**src/rtl/spi_frame_pkg.sv**
```systemverilog
// Shared register map, status/control bit positions and bus FSM states
// for the SPI frame FIFO and its testbench.
package spi_frame_pkg;

    typedef enum logic [1:0] {
        REG_DATA   = 2'd0,
        REG_STATUS = 2'd1,
        REG_CTRL   = 2'd2,
        REG_THRESH = 2'd3
    } reg_sel_t;

    typedef enum logic [1:0] {
        BUS_IDLE = 2'd0,
        BUS_ACK  = 2'd1,
        BUS_WAIT = 2'd2
    } bus_state_t;

    localparam int STATUS_RX_COUNT_LSB = 0;
    localparam int STATUS_TX_COUNT_LSB = 8;
    localparam int STATUS_RX_OVERFLOW  = 16;
    localparam int STATUS_RX_UNDERFLOW = 17;
    localparam int STATUS_TX_OVERFLOW  = 18;
    localparam int STATUS_TX_UNDERRUN  = 19;

    localparam int CTRL_FLUSH_RX    = 0;
    localparam int CTRL_FLUSH_TX    = 1;
    localparam int CTRL_CLEAR_FLAGS = 2;
    localparam int CTRL_IRQ_EN      = 8;

    // Word handed to the SPI slave whenever the TX FIFO has nothing to give.
    localparam logic [15:0] TX_IDLE_WORD = 16'hFFFF;

    typedef struct packed {
        logic rx_overflow;
        logic rx_underflow;
        logic tx_overflow;
        logic tx_underrun;
    } sticky_flags_t;

    function automatic logic [31:0] pack_status(input logic [5:0] rx_count,
                                                input logic [5:0] tx_count,
                                                input sticky_flags_t flags);
        logic [31:0] word;
        word = '0;
        word[STATUS_RX_COUNT_LSB +: 6] = rx_count;
        word[STATUS_TX_COUNT_LSB +: 6] = tx_count;
        word[STATUS_RX_OVERFLOW]       = flags.rx_overflow;
        word[STATUS_RX_UNDERFLOW]      = flags.rx_underflow;
        word[STATUS_TX_OVERFLOW]       = flags.tx_overflow;
        word[STATUS_TX_UNDERRUN]       = flags.tx_underrun;
        return word;
    endfunction

    function automatic logic [31:0] pack_ctrl(input logic irq_en);
        logic [31:0] word;
        word = '0;
        word[CTRL_IRQ_EN] = irq_en;
        return word;
    endfunction

endpackage

```
**src/rtl/sync_fifo16.sv**
```systemverilog
// 16-bit synchronous FIFO with flush; a pop and a push in the same cycle
// both take effect, so a full FIFO accepts a word while it is being drained.
module sync_fifo16 #(
    parameter int DEPTH = 8
) (
    input  logic                     clk,
    input  logic                     reset,
    input  logic                     push,
    input  logic                     pop,
    input  logic                     flush,
    input  logic [15:0]              push_data,
    output logic [15:0]              head_data,
    output logic [$clog2(DEPTH):0]   count,
    output logic                     full,
    output logic                     empty,
    output logic                     dropped
);
    localparam int AW = $clog2(DEPTH);
    localparam int CW = AW + 1;
    localparam logic [CW-1:0] FULL_COUNT = CW'(DEPTH);

    logic [15:0]   mem [DEPTH];
    logic [AW-1:0] wr_ptr;
    logic [AW-1:0] rd_ptr;
    logic          do_push;
    logic          do_pop;

    assign empty     = (count == '0);
    assign full      = (count == FULL_COUNT);
    assign head_data = mem[rd_ptr];

    // Popping an empty FIFO does nothing; the freed slot of a real pop lets a full FIFO take a push.
    assign do_pop  = pop && !empty && !flush;
    assign do_push = push && !flush && (!full || do_pop);
    assign dropped = push && !flush && !do_push;

    always_ff @(posedge clk or negedge reset) begin
        if (!reset) begin
            wr_ptr <= '0;
            rd_ptr <= '0;
            count  <= '0;
        end else if (flush) begin
            wr_ptr <= '0;
            rd_ptr <= '0;
            count  <= '0;
        end else begin
            if (do_push) begin
                wr_ptr <= wr_ptr + AW'(1);
            end
            if (do_pop) begin
                rd_ptr <= rd_ptr + AW'(1);
            end
            case ({do_push, do_pop})
                2'b10:   count <= count + CW'(1);
                2'b01:   count <= count - CW'(1);
                default: count <= count;
            endcase
        end
    end

    always_ff @(posedge clk) begin
        if (do_push) begin
            mem[wr_ptr] <= push_data;
        end
    end

endmodule

```
**src/rtl/spi_frame_fifo.sv**
```systemverilog
// CPU-visible RX/TX frame buffering between an SPI slave and a simple
// memory bus, with sticky error flags and a threshold interrupt.
module spi_frame_fifo
    import spi_frame_pkg::*;
#(
    parameter int DEPTH = 8
) (
    input  logic        clk,
    input  logic        reset,
    input  logic        rx_valid,
    input  logic [15:0] rx_data,
    input  logic        tx_load,
    output logic [15:0] tx_data,
    input  logic [31:0] address_in,
    input  logic        sel_in,
    input  logic        read_in,
    input  logic [3:0]  write_mask_in,
    input  logic [31:0] write_value_in,
    output logic [31:0] read_value_out,
    output logic        ready_out,
    output logic        irq
);
    localparam int CW = $clog2(DEPTH) + 1;

    bus_state_t    state;
    bus_state_t    state_next;
    reg_sel_t      reg_sel;
    logic          access;
    logic          rd_access;
    logic          wr_access;
    logic          data_read;
    logic          data_write;
    logic          ctrl_write;
    logic          thresh_write;
    logic          flush_rx;
    logic          flush_tx;
    logic          clear_flags;
    logic [CW-1:0] rx_count;
    logic [CW-1:0] tx_count;
    logic [5:0]    rx_count6;
    logic [5:0]    tx_count6;
    logic [15:0]   rx_head;
    logic [15:0]   tx_head;
    logic          rx_full;
    logic          rx_empty;
    logic          tx_full;
    logic          tx_empty;
    logic          rx_dropped;
    logic          tx_dropped;
    logic          tx_pop_ok;
    sticky_flags_t flags;
    logic          irq_en;
    logic [5:0]    thresh;
    logic [31:0]   read_mux;
    logic          unused_bits;

    // Every side effect is keyed off the single IDLE->ACK edge of an access.
    assign access     = (state == BUS_IDLE) && sel_in;
    assign rd_access  = access && read_in;
    assign wr_access  = access && !read_in;
    assign reg_sel    = reg_sel_t'(address_in[3:2]);

    assign data_read    = rd_access && (reg_sel == REG_DATA);
    assign data_write   = wr_access && (reg_sel == REG_DATA) && (write_mask_in[1:0] == 2'b11);
    assign ctrl_write   = wr_access && (reg_sel == REG_CTRL) && write_mask_in[0];
    assign thresh_write = wr_access && (reg_sel == REG_THRESH) && write_mask_in[0];
    assign flush_rx     = ctrl_write && write_value_in[CTRL_FLUSH_RX];
    assign flush_tx     = ctrl_write && write_value_in[CTRL_FLUSH_TX];
    assign clear_flags  = ctrl_write && write_value_in[CTRL_CLEAR_FLAGS];

    assign rx_count6 = 6'(rx_count);
    assign tx_count6 = 6'(tx_count);
    assign tx_pop_ok = tx_load && !tx_empty && !flush_tx;
    assign ready_out = (state == BUS_ACK);

    assign unused_bits = ^{address_in[31:4], address_in[1:0], write_mask_in[3:2],
                           write_value_in[31:16], rx_full, tx_full};

    sync_fifo16 #(.DEPTH(DEPTH)) u_rx_fifo (
        .clk       (clk),
        .reset     (reset),
        .push      (rx_valid),
        .pop       (data_read),
        .flush     (flush_rx),
        .push_data (rx_data),
        .head_data (rx_head),
        .count     (rx_count),
        .full      (rx_full),
        .empty     (rx_empty),
        .dropped   (rx_dropped)
    );

    sync_fifo16 #(.DEPTH(DEPTH)) u_tx_fifo (
        .clk       (clk),
        .reset     (reset),
        .push      (data_write),
        .pop       (tx_load),
        .flush     (flush_tx),
        .push_data (write_value_in[15:0]),
        .head_data (tx_head),
        .count     (tx_count),
        .full      (tx_full),
        .empty     (tx_empty),
        .dropped   (tx_dropped)
    );

    always_ff @(posedge clk or negedge reset) begin
        if (!reset) begin
            state <= BUS_IDLE;
        end else begin
            state <= state_next;
        end
    end

    always_comb begin
        state_next = state;
        case (state)
            BUS_IDLE: if (sel_in) state_next = BUS_ACK;
            BUS_ACK:  state_next = BUS_WAIT;
            BUS_WAIT: if (!sel_in) state_next = BUS_IDLE;
            default:  state_next = BUS_IDLE;
        endcase
    end

    always_comb begin
        read_mux = '0;
        if (rd_access) begin
            case (reg_sel)
                REG_DATA:   read_mux = rx_empty ? 32'd0 : {15'b0, 1'b1, rx_head};
                REG_STATUS: read_mux = pack_status(rx_count6, tx_count6, flags);
                REG_CTRL:   read_mux = pack_ctrl(irq_en);
                REG_THRESH: read_mux = {26'b0, thresh};
                default:    read_mux = '0;
            endcase
        end
    end

    always_ff @(posedge clk or negedge reset) begin
        if (!reset) begin
            read_value_out <= '0;
        end else begin
            read_value_out <= access ? read_mux : 32'd0;
        end
    end

    // A clear and a fresh error event in the same cycle leave the flag set.
    always_ff @(posedge clk or negedge reset) begin
        if (!reset) begin
            flags <= '0;
        end else begin
            flags.rx_overflow  <= (flags.rx_overflow && !clear_flags) || rx_dropped;
            flags.rx_underflow <= (flags.rx_underflow && !clear_flags) || (data_read && rx_empty);
            flags.tx_overflow  <= (flags.tx_overflow && !clear_flags) || tx_dropped;
            flags.tx_underrun  <= (flags.tx_underrun && !clear_flags) || (tx_load && !tx_pop_ok);
        end
    end

    always_ff @(posedge clk or negedge reset) begin
        if (!reset) begin
            irq_en <= 1'b0;
            thresh <= 6'd1;
        end else begin
            if (ctrl_write) begin
                irq_en <= write_value_in[CTRL_IRQ_EN];
            end
            if (thresh_write) begin
                thresh <= write_value_in[5:0];
            end
        end
    end

    always_ff @(posedge clk or negedge reset) begin
        if (!reset) begin
            tx_data <= TX_IDLE_WORD;
            irq     <= 1'b0;
        end else begin
            if (tx_load) begin
                tx_data <= tx_pop_ok ? tx_head : TX_IDLE_WORD;
            end
            irq <= irq_en && (rx_count6 >= thresh) && (thresh != 6'd0);
        end
    end

endmodule
```
**config.mk**
```make
export PLATFORM = ihp-sg13g2
export DESIGN_NAME = spi_frame_fifo
export DESIGN_NICKNAME = d
export VERILOG_FILES = /design/src/rtl/spi_frame_pkg.sv /design/src/rtl/sync_fifo16.sv /design/src/rtl/spi_frame_fifo.sv
export SDC_FILE = /design/constraint.sdc
export NUM_CORES = 1
export LEC_CHECK = 0
export BUFFER_PORTS_ARGS = -buffer_cell sg13g2_buf_2
export CAP_MARGIN = 20
export CORE_ASPECT_RATIO = 1.4
export CORE_MARGIN = 20
export CORE_UTILIZATION = 45
export CTS_CLUSTER_DIAMETER = 200
export DETAILED_ROUTE_END_ITERATION = 7
export HOLD_SLACK_MARGIN = 0.1
export PLACE_DENSITY = 0.65
export SETUP_SLACK_MARGIN = 0.3
export SYNTH_ARGS = -nofsm -noshare
export SYNTH_HDL_FRONTEND = slang
export SYNTH_SLANG_ARGS = --single-unit
```
**constraint.sdc**
```tcl
create_clock -name clk -period 4.2 [get_ports clk]
set_input_delay 0.21 -clock clk [delete_from_list [all_inputs] [get_ports clk]]
set_output_delay 0.21 -clock clk [all_outputs]
set_load 0.03 [all_outputs]
```
**ihp-sg13g2_excerpts/config.mk**
```make
# From ihp-sg13g2/config.mk (excerpt)
# A value set with ?= is a default, which the design's own settings replace.
export DONT_USE_CELLS += \
sg13g2_lgcp_1 \
sg13g2_sighold \
sg13g2_slgcp_1 \
sg13g2_dfrbp_2
export CORE_MARGIN ?= 17.5
export PLACE_DENSITY ?= 0.65
export MIN_ROUTING_LAYER    ?= Metal2
export MAX_ROUTING_LAYER    ?= Metal5
```
**ihp-sg13g2_excerpts/tech.lef**
```lef
# From ihp-sg13g2/lef/sg13g2_tech.lef (excerpt)
LAYER Metal1
  TYPE ROUTING ;
  DIRECTION HORIZONTAL ;
  PITCH 0.42 ;
  WIDTH 0.16 ;
END Metal1
LAYER Metal2
  TYPE ROUTING ;
  DIRECTION VERTICAL ;
  PITCH 0.48 ;
  WIDTH 0.20 ;
END Metal2
LAYER Metal3
  TYPE ROUTING ;
  DIRECTION HORIZONTAL ;
  PITCH 0.42 ;
  WIDTH 0.20 ;
END Metal3
LAYER Metal4
  TYPE ROUTING ;
  DIRECTION VERTICAL ;
  PITCH 0.48 ;
  WIDTH 0.20 ;
END Metal4
LAYER Metal5
  TYPE ROUTING ;
  DIRECTION HORIZONTAL ;
  PITCH 0.42 ;
  WIDTH 0.20 ;
END Metal5
# From ihp-sg13g2/lef/sg13g2_stdcell.lef (excerpt)
SITE CoreSite
  CLASS CORE ;
  SIZE 0.48 BY 3.78 ;
END CoreSite
```
**ihp-sg13g2_excerpts/setRC.tcl**
```tcl
# From ihp-sg13g2/setRC.tcl (excerpt)
# Resistance in kohm and capacitance in pF, per um of wire. Final timing uses extracted values instead.
set_layer_rc -layer Metal2 -resistance 2.53519E-03 -capacitance 1.69121E-04
set_layer_rc -layer Metal3 -resistance 1.54329E-03 -capacitance 1.82832E-04
set_layer_rc -layer Metal4 -resistance 6.31424E-04 -capacitance 1.66454E-04
set_layer_rc -layer Metal5 -resistance 6.84051E-04 -capacitance 8.57431E-05
set_wire_rc -signal -resistance 2.07259E-03 -capacitance 1.73072E-04
set_wire_rc -clock -resistance 2.48603E-03 -capacitance 1.44812E-04
```
**ihp-sg13g2_excerpts/cells.lib**
```liberty
/* Excerpt of the cell library that the flow read, with its values unchanged. It holds, for a
   selection of cell families, the type with the most total area after synthesis of the first run.
   It also covers part of the worst setup path after layout of the first run. Delay tables are given
   for some arcs of that path, cut to the rows and columns near its slews and loads. Where several
   tables fit an arc's edges, the slowest sets its delay; tables that set no delay on this path are
   left out. The other tables are samples, cut to their first index points. Other cells, attributes
   and tables are omitted. */
/* ihp-sg13g2/lib/sg13g2_stdcell_typ_1p20V_25C.lib */
library (sg13g2_stdcell_typ_1p20V_25C) {
  delay_model : table_lookup;
  capacitive_load_unit (1,pf);
  leakage_power_unit : "1pW";
  time_unit : "1ns";
  voltage_unit : "1V";
  input_threshold_pct_fall : 50;
  input_threshold_pct_rise : 50;
  nom_temperature : 25;
  nom_voltage : 1.2;
  output_threshold_pct_fall : 50;
  output_threshold_pct_rise : 50;
  slew_lower_threshold_pct_fall : 20;
  slew_lower_threshold_pct_rise : 20;
  slew_upper_threshold_pct_fall : 80;
  slew_upper_threshold_pct_rise : 80;
  operating_conditions (sg13g2_stdcell_typ_1p20V_25C) {
    process : 1;
    temperature : 25;
    voltage : 1.2;
  }
  power_lut_template (POWER_7x7ds1) {
    variable_1 : input_transition_time;
    variable_2 : total_output_net_capacitance;
  }
  lu_table_template (TIMING_DELAY_7x7ds1) {
    variable_1 : input_net_transition;
    variable_2 : total_output_net_capacitance;
  }
  power_lut_template (passive_POWER_7x1ds1) {
    variable_1 : input_transition_time;
  }
  cell (sg13g2_a221oi_1) {
    area : 14.5152;
    pin (Y) {
      direction : "output";
      function : "!((A1*A2)+(B1*B2)+C1)";
      max_capacitance : 0.3;
      timing () {
        related_pin : "A1";
        timing_sense : negative_unate;
        timing_type : combinational;
        when : "(A2 * B1 * !B2 * !C1)";
        cell_rise (TIMING_DELAY_7x7ds1) {
          index_1 ("0.0966, 0.174");
          index_2 ("0.001, 0.0234");
          values ( \
            "0.135137, 0.3378", \
            "0.154811, 0.360753" \
          );
        }
      }
    }
    pin (A1) {
      direction : "input";
      capacitance : 0.00296655;
    }
    pin (A2) {
      direction : "input";
      capacitance : 0.00300247;
    }
    pin (B1) {
      direction : "input";
      capacitance : 0.00292453;
    }
    pin (B2) {
      direction : "input";
      capacitance : 0.00302059;
    }
    pin (C1) {
      direction : "input";
      capacitance : 0.0028559;
    }
  }
  cell (sg13g2_buf_1) {
    area : 7.2576;
    cell_leakage_power : 110.317;
    pin (X) {
      direction : "output";
      function : "A";
      max_capacitance : 0.3;
      timing () {
        related_pin : "A";
        timing_sense : positive_unate;
        timing_type : combinational;
        cell_fall (TIMING_DELAY_7x7ds1) {
          index_1 ("0.0966, 0.174, 0.3294, 0.6408");
          index_2 ("0.039, 0.0648, 0.108");
          values ( \
            "0.177085, 0.234525, 0.330515", \
            "0.198522, 0.256115, 0.352066", \
            "0.229552, 0.287209, 0.383192", \
            "0.27227, 0.32979, 0.425438" \
          );
        }
      }
    }
    pin (A) {
      direction : "input";
      capacitance : 0.00226339;
    }
  }
  cell (sg13g2_dfrbpq_1) {
    area : 48.9888;
    cell_leakage_power : 510.516;
    pin (Q) {
      direction : "output";
      function : "IQ";
      max_capacitance : 0.3;
    }
    pin (CLK) {
      direction : "input";
      capacitance : 0.00276968;
      internal_power () {
        rise_power (passive_POWER_7x1ds1) {
          index_1 ("0.0186, 0.0966");
          values ( \
            "0.0110468, 0.0106605" \
          );
        }
      }
    }
    pin (D) {
      direction : "input";
      capacitance : 0.00141962;
    }
    pin (RESET_B) {
      direction : "input";
      capacitance : 0.00508666;
    }
    ff (IQ,IQN) {
      clear : "RESET_B'";
      clocked_on : "CLK";
      next_state : "D";
    }
  }
  cell (sg13g2_dlygate4sd3_1) {
    area : 16.3296;
    pin (X) {
      direction : "output";
      function : "A";
      max_capacitance : 0.3;
      timing () {
        related_pin : "A";
        timing_sense : positive_unate;
        timing_type : combinational;
        cell_rise (TIMING_DELAY_7x7ds1) {
          index_1 ("0.0186, 0.0966, 0.174");
          index_2 ("0.001, 0.0234, 0.039");
          values ( \
            "0.345051, 0.422955, 0.467798", \
            "0.385669, 0.463611, 0.508373", \
            "0.415674, 0.493533, 0.53849" \
          );
        }
      }
    }
    pin (A) {
      direction : "input";
      capacitance : 0.00150175;
    }
  }
  cell (sg13g2_mux2_1) {
    area : 18.144;
    cell_leakage_power : 246.339;
    pin (X) {
      direction : "output";
      function : "(!S*A0)+(S*A1)";
      max_capacitance : 0.3;
      timing () {
        related_pin : "S";
        timing_sense : negative_unate;
        timing_type : combinational;
        when : "(A0 * !A1)";
        cell_rise (TIMING_DELAY_7x7ds1) {
          index_1 ("0.0966, 0.174, 0.3294");
          index_2 ("0.001, 0.0234");
          values ( \
            "0.148863, 0.218209", \
            "0.169573, 0.238893", \
            "0.198968, 0.268352" \
          );
        }
      }
      internal_power () {
        related_pin : "S";
        rise_power (POWER_7x7ds1) {
          index_1 ("0.0186, 0.0966, 0.174");
          index_2 ("0.001, 0.0234");
          values ( \
            "0.00907677, 0.00945737", \
            "0.00898543, 0.00934673", \
            "0.00895423, 0.00924473" \
          );
        }
      }
    }
    pin (A0) {
      direction : "input";
      capacitance : 0.00278055;
    }
    pin (A1) {
      direction : "input";
      capacitance : 0.00288461;
    }
    pin (S) {
      direction : "input";
      capacitance : 0.00505031;
    }
  }
  cell (sg13g2_nand3_1) {
    area : 9.072;
    pin (Y) {
      direction : "output";
      function : "!(A*B*C)";
      max_capacitance : 0.3;
      timing () {
        related_pin : "C";
        timing_sense : negative_unate;
        timing_type : combinational;
        cell_fall (TIMING_DELAY_7x7ds1) {
          index_1 ("0.0186, 0.0966, 0.174");
          index_2 ("0.0234, 0.039, 0.0648");
          values ( \
            "0.192513, 0.285443, 0.439264", \
            "0.223763, 0.317191, 0.471129", \
            "0.250183, 0.344842, 0.499122" \
          );
        }
      }
    }
    pin (A) {
      direction : "input";
      capacitance : 0.00287977;
    }
    pin (B) {
      direction : "input";
      capacitance : 0.00300949;
    }
    pin (C) {
      direction : "input";
      capacitance : 0.00297917;
    }
  }
  cell (sg13g2_nor2b_2) {
    area : 12.7008;
    pin (Y) {
      direction : "output";
      function : "!(A+!B_N)";
      max_capacitance : 0.6;
      timing () {
        related_pin : "B_N";
        timing_sense : positive_unate;
        timing_type : combinational;
        cell_rise (TIMING_DELAY_7x7ds1) {
          index_1 ("0.0186, 0.0966, 0.174, 0.3294, 0.6408");
          index_2 ("0.001, 0.0468");
          values ( \
            "0.0785573, 0.213982", \
            "0.116584, 0.252127", \
            "0.14183, 0.278166", \
            "0.178896, 0.316831", \
            "0.230183, 0.372619" \
          );
        }
      }
    }
    pin (A) {
      direction : "input";
      capacitance : 0.00567165;
    }
    pin (B_N) {
      direction : "input";
      capacitance : 0.00268047;
    }
  }
}
```
# == The excerpt's cells in the synthesized netlist of the first run ==
# synth_cell_usage
cell,count,total_area_um2
dfrbpq_1,326,15970.3
mux2_1,290,5261.8
buf_1,79,573.4
nand3_1,13,117.9
nor2b_2,3,38.1
a221oi_1,2,29.0
other types (31),365,5507.9
total,1078,27498.4

# == Cell delays on the worst setup path of the routed design of the first run ==
# Loads are pin plus wire capacitance. Wire resistance can move a delay away from a plain table lookup.
# layout_launch
path_type,in2reg
port_arrival_ns,0.2100
# layout_path_arcs
cell,pins,edge_in_out,input_wire_delay_ns,in_slew_ns,fanout,load_pF,cell_delay_ns
dlygate4sd3_1,A->X,rise->rise,0.0001,0.0002,1,0.0112,0.3707
buf_2,A->X,rise->rise,0.0002,0.0642,2,0.0099,0.0916
nor2b_2,B_N->Y,rise->rise,0.0001,0.0328,4,0.0192,0.1390
nand3_1,A->Y,rise->fall,0.0002,0.0966,3,0.0112,0.1365
a221oi_1,A1->Y,fall->rise,0.0001,0.1201,3,0.0184,0.2987
nor2b_2,B_N->Y,rise->rise,0.0004,0.2852,4,0.0187,0.2214
nand3_1,C->Y,rise->fall,0.0003,0.0988,5,0.0333,0.2834
buf_1,A->X,fall->fall,0.0004,0.2934,5,0.0460,0.2373
buf_1,A->X,fall->fall,0.0012,0.1487,8,0.0825,0.2873
mux2_1,S->X,fall->rise,0.0009,0.2579,1,0.0047,0.1970
# layout_path_end
arrival_time_ns,2.4769
required_ns,4.3498
slack_ns,1.8728

==> flow_summary.toml, run 1 <==
[status]
outcome = "complete, no violations"

[layout]
regArea_um2 = 15970
final_common_cell = "dfrbpq_1"
instances_no_fill = 1441
multi_input_area_um2 = 10020
area_growth_syn_to_layout_pct = 16.49
fillers = 3091
nNetsFinal = 1525
antenna_cells = 0
drive_gt1_share_pct = 9.993
design_area_um2 = 32030
final_cell_mix = "dfrbpq_1 (326), mux2_1 (290), tiehi (256)"

[clock_tree]
cts_resized = 0
postCtsSetupRepairBufs = 0
cts_buffer_depth = 3
root_buffer = "buf_16"
clk_pin_slew_ps = 20
cts_sinks = 326
cts_tree = "done"
clock_latency_ps = 270
cts_max_level = 3
numCtsBuffers = 50

[placed_design]
dp_slack_ps = 1823
place_hpwl_mm = 34.40
dpl_cell_area_um2 = 29410
gp_congestion = 0.4904
place_inst = 1381
port_buffers = 79

[detailed_routing]
drtIter0Drc = 329
vias_per_cell = 5.879
totalWireLength_mm = 46.07
drt-pass1-iter-count = 4
wire_per_inst_um = 31.97
ant_nets = 0
drcViolationCount = 0
dr_total_vias = 8472

[die]
start_util_pct = 45.95
fp.dieH_um = 332.5
rows = 76
die-area_um2 = 82770
core_um2 = 59850
tap_cells = 0
pin_count = 140
fp.dieW_um = 248.9

[power]
p_clk_share_pct = 26.7
switching_share_pct = 19.59
power.share.sequential_pct = 52.7
p_leak_nw = 1960
intPower_mw = 8.774
power.density_nw_per_um2 = 340.7
vdd_drop_max_mv = 4.926
power_frac_comb_pct = 20.6
switching_power_mw = 2.138

[sta]
clock.fmax_ghz = 0.4297
fin_skew_ps = 5.739
relSlewSlack_pct = 76.88
fin_ws_ps = 1873
drv_fanout = 0
hold_viol = 0
min_period_over_period_pct = 55.41
period_needed_ps = 2327
tightest_slew_ps = 579.8
rsz0062_at_grt = "no"
whs_ps = 146.4
finalSetupViolations = 0
tns_ps = 0
slew_viol_final = 0

[critical_path]
reg2reg_to = "u_rx_fifo.mem[7][13]"
worstSetupStartpointType = "input port"
worstRegToRegCells = 8
cp.arrival_ps = 2480
worst-setup-path-type = "in -> reg"
r2r_start = "u_rx_fifo.count[3]"
r2r_setup_slack_ps = 2060
crit_path_end_kind = "flip-flop"
path_max_fanout = 8
cp.required_ps = 4350

[grt]
grt_use_total_pct = 7.401
grt_pass1_vias = 9432
antenna_found_initial = 0
grt_start_max_net_pins = 9
grt.overflow.total = 0
grt_pass1_wl_mm = 70.33

[logic_synthesis]
ys_ff_latch = 326
avgSynthCellArea_um2 = 25.51
ys_seq_area_share_pct = 58.08
syn_inst = 1078
synth_warnings = 1
netlist_area_um2 = 27500
synthDistinctLibCells = 37

[worst_hold_path]
holdPathEnd = "u_tx_fifo.mem[0][4]"
min_path_type = "in -> reg"
holdCritStartpoint = "write_value_in[4]"
hold_path_depth = 2

[job]
maxCapViolCount = 0
power by group through the flow:
stage / sequential [mW] / clock [mW] / combinational (mW)
2_1_floorplan: 5.62 / 0 / 1.99
3_3_place_gp: 5.77 / 0 / 2.23
3_5_place_dp: 5.80 / 0 / 2.26
4_1_cts: 5.77 / 2.94 / 2.28
5_1_grt: 5.83 / 3.04 / 2.43
6_report: 5.76 / 2.91 / 2.25
worst max path at each step:
stage / slack [ps] / start / end / cells past startpoint
after floorplan: 2750 / address_in[2] / u_rx_fifo.mem[7][10] / 11
after global placement: 1860 / address_in[2] / u_rx_fifo.mem[2][7] / 9
after detailed placement: 1820 / address_in[2] / u_rx_fifo.mem[2][13] / 9
after CTS: 1850 / sel_in / u_rx_fifo.mem[2][13] / 9
after global routing: 1730 / sel_in / u_rx_fifo.mem[7][13] / 10
final: 1870 / sel_in / u_rx_fifo.mem[6][12] / 10
critical path: stages:
cell and delay [ps]:
dlygate4sd3_1 370, buf_2 90, nor2b_2 140, nand3_1 140
a221oi_1 300, nor2b_2 220, nand3_1 280, buf_1 240
buf_1 290, mux2_1 200
registers in the layout (all words and copies together) (netlist names), 2 cells and up:
signal	cells
flags	4
read_value_out	20
state	2
thresh	6
tx_data	16
u_rx_fifo.count	4
u_rx_fifo.mem	128
u_rx_fifo.rd_ptr	3
u_rx_fifo.wr_ptr	3
u_tx_fifo.count	4
u_tx_fifo.mem	128
u_tx_fifo.rd_ptr	3
u_tx_fifo.wr_ptr	3
synthesized netlist by cell type:
master	instances	area (um^2)
a21o_1	5	63.50
a21oi_1	17	154.2
a221oi_1	2	29.03
a22oi_1	16	173.6
and2_1	12	108.9
and3_1	5	63.50
buf_1	79	573.4
buf_16	3	136.1
buf_2	15	136.1
buf_4	20	290.3
buf_8	9	212.3
dfrbpq_1	326	15970
inv_1	26	141.5
mux2_1	290	5262
mux4_1	64	2439
nand2_1	29	210.5
nand2b_1	33	299.4
nand2b_2	1	14.52
nand3_1	13	117.9
nand3b_1	2	25.40
nand4_1	4	43.55
nor2_1	38	275.8
nor2_2	1	10.89
nor2b_1	7	63.50
nor2b_2	3	38.10
nor3_1	3	27.22
nor3_2	1	16.33
nor4_1	4	43.55
nor4_2	1	21.77
o21ai_1	25	226.8
or2_1	4	36.29
or3_1	1	12.70
or4_1	2	29.03
tiehi	1	7.258
tielo	1	7.258
xnor2_1	7	101.6
xor2_1	8	116.1
area by class of cell:
| type | instances | area share [%] |
|---|---|---|
| clock buffers | 57 | 8.071 |
| clock inverters | 1 | 0.02266 |
| inverters | 26 | 0.4418 |
| multi-input cells | 598 | 31.29 |
| flip-flops and latches | 326 | 49.86 |
| tie cells | 268 | 6.072 |
| repair buffers | 165 | 4.242 |
logic make-up (layout without fill, tap and decap cells):
family / count (synthesis) / after routing / share of synthesized area (%)
buffers and inverters: 152 / 249 / 5.417
XOR/XNOR: 15 / 15 / 0.7918
flip-flops: 326 / 326 / 58.08
multiplexers: 354 / 354 / 28.00
AO/OA/AOI/OAI: 65 / 65 / 2.353
other: 2 / 268 / 0.05279
AND/OR/NAND/NOR: 164 / 164 / 5.305
timing repair:
action	CTS	global route
setup endpoints to repair	0	0
hold endpoints to repair	2	0
hold buffers	2	0
per-layer routing:
layer   wire (um)  global-route usage, %  vias up
Metal1          -                      -     4582
Metal3      18160                  10.59       83
Metal4        635                0.07815        2
Metal5          5                      0        -
Metal2      27260                  19.91     3805
per-stage QoR:
stage / util (%) / power [mW]
floorplan: - / 7.613
global placement: 49.14 / 8.005
detailed placement: 49.14 / 8.058
CTS: 53.53 / 10.98
global route: 53.53 / 11.30
finish: 53.53 / 10.91
(Power assumes the default switching activity.)
==> run 2, diff against run 1 <==
PLACE_DENSITY = 0.68   (was 0.65)
clock period = 2 ns   (was 4.2 ns; I/O delays follow)
==> flow_summary.toml, run 2 (synthesized netlist as in run 1, its figures left out) <==
[status]
outcome = "complete, no violations"

[detailed_routing]
drtIter0Drc = 306
vias_per_cell = 5.833
wl_metal2_mm = 27.59
wl_metal4_um = 659
wire_per_inst_um = 31.19
totalWireLength_mm = 46.98
drt-pass1-iter-count = 4
drcViolationCount = 0
ant_nets = 0
dr_total_vias = 8784
wl_metal3_mm = 18.73

[power]
power_frac_comb_pct = 20.8
p_clk_share_pct = 26.5
p_leak_nw = 1929
switching_share_pct = 19.67
power.density_nw_per_um2 = 698.0
intPower_mw = 18.51
vdd_drop_max_mv = 8.987
switching_power_mw = 4.533
power.share.sequential_pct = 52.7

[critical_path]
worstSetupStartpointType = "input port"
crit_top_cell = "nor3_2"
cpMaxStageDelayCell = "dlygate4sd3_1"
cp.arrival_ps = 1780
critPathMaxStageDelay_ps = 380
worst-setup-path-type = "in -> reg"
cp.required_ps = 2150
cp_top_family = "simple AND/OR/NAND/NOR gates"
path_buf_inv = 3
cp.depth = 9
crit_path_end_kind = "flip-flop"
path_max_fanout = 7
critical_path.cell_chain = "buf_2 -> dlygate4sd3_1 -> nand2b_2 -> nor3_2 -> nand2_1 -> nor3_2 -> and3_2 -> buf_4 -> mux2_1"
worstRegToRegCells = 7

[layout]
antenna_cells = 0
final_util_pct = 55.17
drive_gt1_share_pct = 12.88
final_cell_mix = "dfrbpq_1 (326), mux2_1 (290), tiehi (256)"
final_common_cell = "dfrbpq_1"
regArea_um2 = 15970
top_regs = "u_rx_fifo.mem (128), u_tx_fifo.mem (128), read_value_out (20)"
nNetsFinal = 1590
multi_input_area_um2 = 10060
fillers = 2989
area_growth_syn_to_layout_pct = 20.06

[worst_hold_path]
hold_path_depth = 5
min_path_type = "in -> reg"

[die]
tap_cells = 0
die-area_um2 = 82770
fp.dieW_um = 248.9
core_um2 = 59850
rows = 76
start_util_pct = 45.95
pin_count = 140
fp.dieH_um = 332.5

[sta]
rsz0062_at_grt = "yes"
finalSetupViolations = 0
min_period_over_period_pct = 81.69
drv_fanout = 0
clock.fmax_ghz = 0.6120
slew_viol_final = 0
fin_skew_ps = 10.40
period_needed_ps = 1634
relSlewSlack_pct = 83.30
hold_viol = 0
tns_ps = 0
tightest_slew_ps = 418.8

[placed_design]
gp_congestion = 0.4928
port_buffers = 79
place_hpwl_mm = 34.63

[grt]
grt_start_max_net_pins = 9
grt_pass1_wl_mm = 71.20
grt_pass1_vias = 9682
grt_use_total_pct = 7.444
grt.overflow.total = 0
antenna_found_initial = 0

[clock_tree]
cts_buffer_depth = 3
cts_tree = "done"
cts_max_level = 3
clock_latency_ps = 280
cts_sinks = 326
numCtsBuffers = 50
clk_pin_slew_ps = 20
root_buffer = "buf_16"

[job]
maxCapViolCount = 0
[run 2: cell count changes in the layout (fill, tap and decap cells not counted), sizes merged]
cell         before  now
dlygate4sd3       2   35
buf             220  252
[run 2: worst paths after layout]
path | from | endpoint | slack (ps)
hold reg to reg | flags[1] | read_value_out[18] | 280
max in group asynchronous | reset | read_value_out[12] | 990
setup / recovery | sel_in | u_tx_fifo.mem[6][14] | 370
hold / removal | rx_valid | u_rx_fifo.wr_ptr[0] | 170
setup reg to reg | state[0] | u_tx_fifo.mem[6][14] | 390
min in group asynchronous | reset | tx_data[9] | 470
[run 2: worst min-delay path, cell delays in order]
cell	delay, ps
buf_2	70
inv_1	70
a21oi_1	60
xnor2_1	80
nor2_1	30
[run 2: final cells by class]
| cell class | instances | area share [%] |
|---|---|---|
| inverters | 26 | 0.4287 |
| clock buffers | 57 | 7.831 |
| flip-flops and latches | 326 | 48.37 |
| clock inverters | 1 | 0.02198 |
| repair buffers | 230 | 6.985 |
| tie cells | 268 | 5.891 |
| multi-input cells | 598 | 30.47 |
[run 2: repair_timing]
action                                 in CTS  in global routing
gates resized for setup                     4                 13
pin swaps                                   1                  3
setup buffers                              10                  6
hold buffers                               35                  0
setup endpoints to repair                  57                194
endpoints found under the hold margin     215                  0
[run 2: metrics by stage]
step                std cells  setup slack (ps)  total power, mW  hold slack [ps]  area [um^2]
finish                   1506             366.1            23.04            171.5        33010
global route             1506             243.3            23.86            141.3        33010
CTS                      1500             295.3            23.15            137.9        32910
detailed placement       1397             208.5            16.94            268.8        29640
global placement         1397             243.8            16.82            269.1        29640
floorplan                1344             603.1            15.99            197.0        29430
[run 2: per-layer routing]
| metal | vias up | global-route usage (%) | share of wire, % |
|---|---|---|---|
| Metal5 | - | 0 | 0 |
| Metal1 | 4714 | - | - |
| Metal3 | 111 | 10.89 | 40 |
| Metal2 | 3959 | 19.68 | 59 |
| Metal4 | 0 | 0.1146 | 1.4 |
[run 2: power groups by stage]
| stage | Clock (mW) | Sequential, mW | Combinational [mW] |
|---|---|---|---|
| floorplan | 0 | 11.8 | 4.18 |
| global placement | 0 | 12.2 | 4.66 |
| detailed placement | 0 | 12.2 | 4.72 |
| CTS | 6.19 | 12.2 | 4.81 |
| global route | 6.41 | 12.3 | 5.14 |
| finish | 6.12 | 12.1 | 4.80 |
==> run 3, diff against run 2 <==
PLACE_DENSITY = 0.65   (was 0.68)
clock period = 1.72 ns   (was 2 ns; I/O delays follow)
==> flow_summary.toml, run 3 (synthesized netlist as in run 1, its figures left out) <==
[clock_tree]
cts_sinks = 326
clk_pin_slew_ps = 30
numCtsBuffers = 50
cts_tree = "done"
cts_buffer_depth = 3
root_buffer = "buf_16"
clock_latency_ps = 280
cts_max_level = 3

[sta]
period_needed_ps = 1445
min_period_over_period_pct = 84.00
hold_viol = 0
drv_fanout = 0
relSlewSlack_pct = 88.30
tightest_slew_ps = 293.4
clock.fmax_ghz = 0.6921
rsz0062_at_grt = "yes"
fin_skew_ps = 10.55
slew_viol_final = 0
finalSetupViolations = 0
tns_ps = 0

[placed_design]
port_buffers = 79
place_inst = 1397
place_hpwl_mm = 34.07
gp_congestion = 0.4902

[critical_path]
cp_top_family = "simple AND/OR/NAND/NOR gates"
startpoint = "state[0]"
cp.required_ps = 1880
path_max_fanout = 6
r2r_setup_slack_ps = 280
path_buf_inv = 4
reg2reg_to = "u_rx_fifo.mem[7][13]"
critical_path.endpoint = "u_rx_fifo.mem[7][13]"
critPathMaxStageDelay_ps = 190
r2r_start = "state[0]"
worstRegToRegCells = 10
cp.arrival_ps = 1600
worstSetupStartpointType = "flip-flop"
crit_top_cell = "buf_2"
worst-setup-path-type = "reg -> reg"
crit_path_end_kind = "flip-flop"
cp.depth = 10
critical_path.cell_chain = "nand2b_2 -> nor3_2 -> buf_2 -> a221oi_1 -> buf_2 -> and2_1 -> nand3_1 -> buf_1 -> buf_8 -> mux2_1"
cpMaxStageDelayCell = "dfrbpq_2"

[detailed_routing]
drt-pass1-iter-count = 4
drtIter0Drc = 338
ant_nets = 0
drcViolationCount = 0
wire_per_inst_um = 30.37
dr_total_vias = 8839
vias_per_cell = 5.766
totalWireLength_mm = 46.56

[grt]
grt_use_total_pct = 7.357
grt.overflow.total = 0
grt_pass1_wl_mm = 70.50
antenna_found_initial = 0
grt_start_max_net_pins = 9
grt_pass1_vias = 9710

[status]
outcome = "complete, no violations"

[die]
tap_cells = 0
pin_count = 140
die-area_um2 = 82770
fp.dieH_um = 332.5
core_um2 = 59850
start_util_pct = 45.95
rows = 76
fp.dieW_um = 248.9

[layout]
regArea_um2 = 15970
drive_gt1_share_pct = 15.33
nNetsFinal = 1617
final_common_cell = "dfrbpq_1"
fillers = 2963
final_cell_mix = "dfrbpq_1 (324), mux2_1 (290), tiehi (256)"
area_growth_syn_to_layout_pct = 22.69
multi_input_area_um2 = 10110
top_regs = "u_rx_fifo.mem (128), u_tx_fifo.mem (128), read_value_out (20)"
instances_no_fill = 1533
antenna_cells = 0

[job]
maxCapViolCount = 0

[power]
power_mw = 27.01
power.density_nw_per_um2 = 800.6
vdd_drop_max_mv = 13.46
p_leak_nw = 1897

[worst_hold_path]
min_path_type = "in -> reg"
holdCritStartpoint = "rx_valid"
run 3: cell types whose count changed in the layout (fill, tap and decap cells not counted), moves of 3 or more:
cell | previous run | this run
a21oi_2 | 0 | 3
a21oi_1 | 17 | 14
buf_4 | 13 | 7
nor2_1 | 38 | 35
buf_1 | 74 | 77
nor2_2 | 1 | 4
buf_8 | 2 | 29
run 3: power breakdown:
group	switching (mW)	internal, mW	total, mW
clock	2.30	4.81	7.11
combinational	2.14	3.70	5.84
sequential	0.885	13.2	14.1
total	5.32	21.7	27.0
run 3: worst min path at each step:
stage	endpoint	slack [ps]	depth (start not counted)
finish	u_rx_fifo.count[0]	140	5
global route	u_tx_fifo.count[3]	150	4
CTS	u_rx_fifo.mem[3][6]	40	2
detailed placement	read_value_out[19]	270	1
global placement	read_value_out[18]	260	1
floorplan	flags[0]	180	0
run 3: per-stage QoR:
stage          area, um^2  worst slack [ps]  hold slack, ps  util (%)
3_3_place_gp        29600             80.02           261.3     49.45
2_1_floorplan       29430             323.1           183.0         -
4_1_cts             33110             283.0           36.50     55.32
5_1_grt             33740             157.7           146.5     56.38
6_report            33740             275.2           143.2     56.38
3_5_place_dp        29600             67.81           267.4     49.45
run 3: final cells by class:
cell class	count	area share [%]
inverters	26	0.4248
clock inverters	1	0.02151
repair buffers	257	8.803
clock buffers	57	7.663
tie cells	268	5.765
flip-flops and latches	326	47.35
multi-input cells	598	29.98
run 3: worst min-delay path, cell delays in order:
cell and delay [ps]:
buf_2 70, nor2_2 60, a21oi_2 60, xnor2_1 80, nor2_1 30
run 3: metal layers:
metal,track usage (%),up-vias,wire (um)
Metal2,19.78,3984,27810
Metal3,10.57,84,18230
Metal5,0,-,0
Metal4,0.03126,0,514
Metal1,-,4771,-
run 3: what timing repair did:
item                       4_1_cts  5_1_grt
resized for setup               49       71
hold buffers                    33        1
setup endpoints to repair      267      280
setup buffers                   21       23
pin swaps                        6        9
hold endpoints to repair       211        8
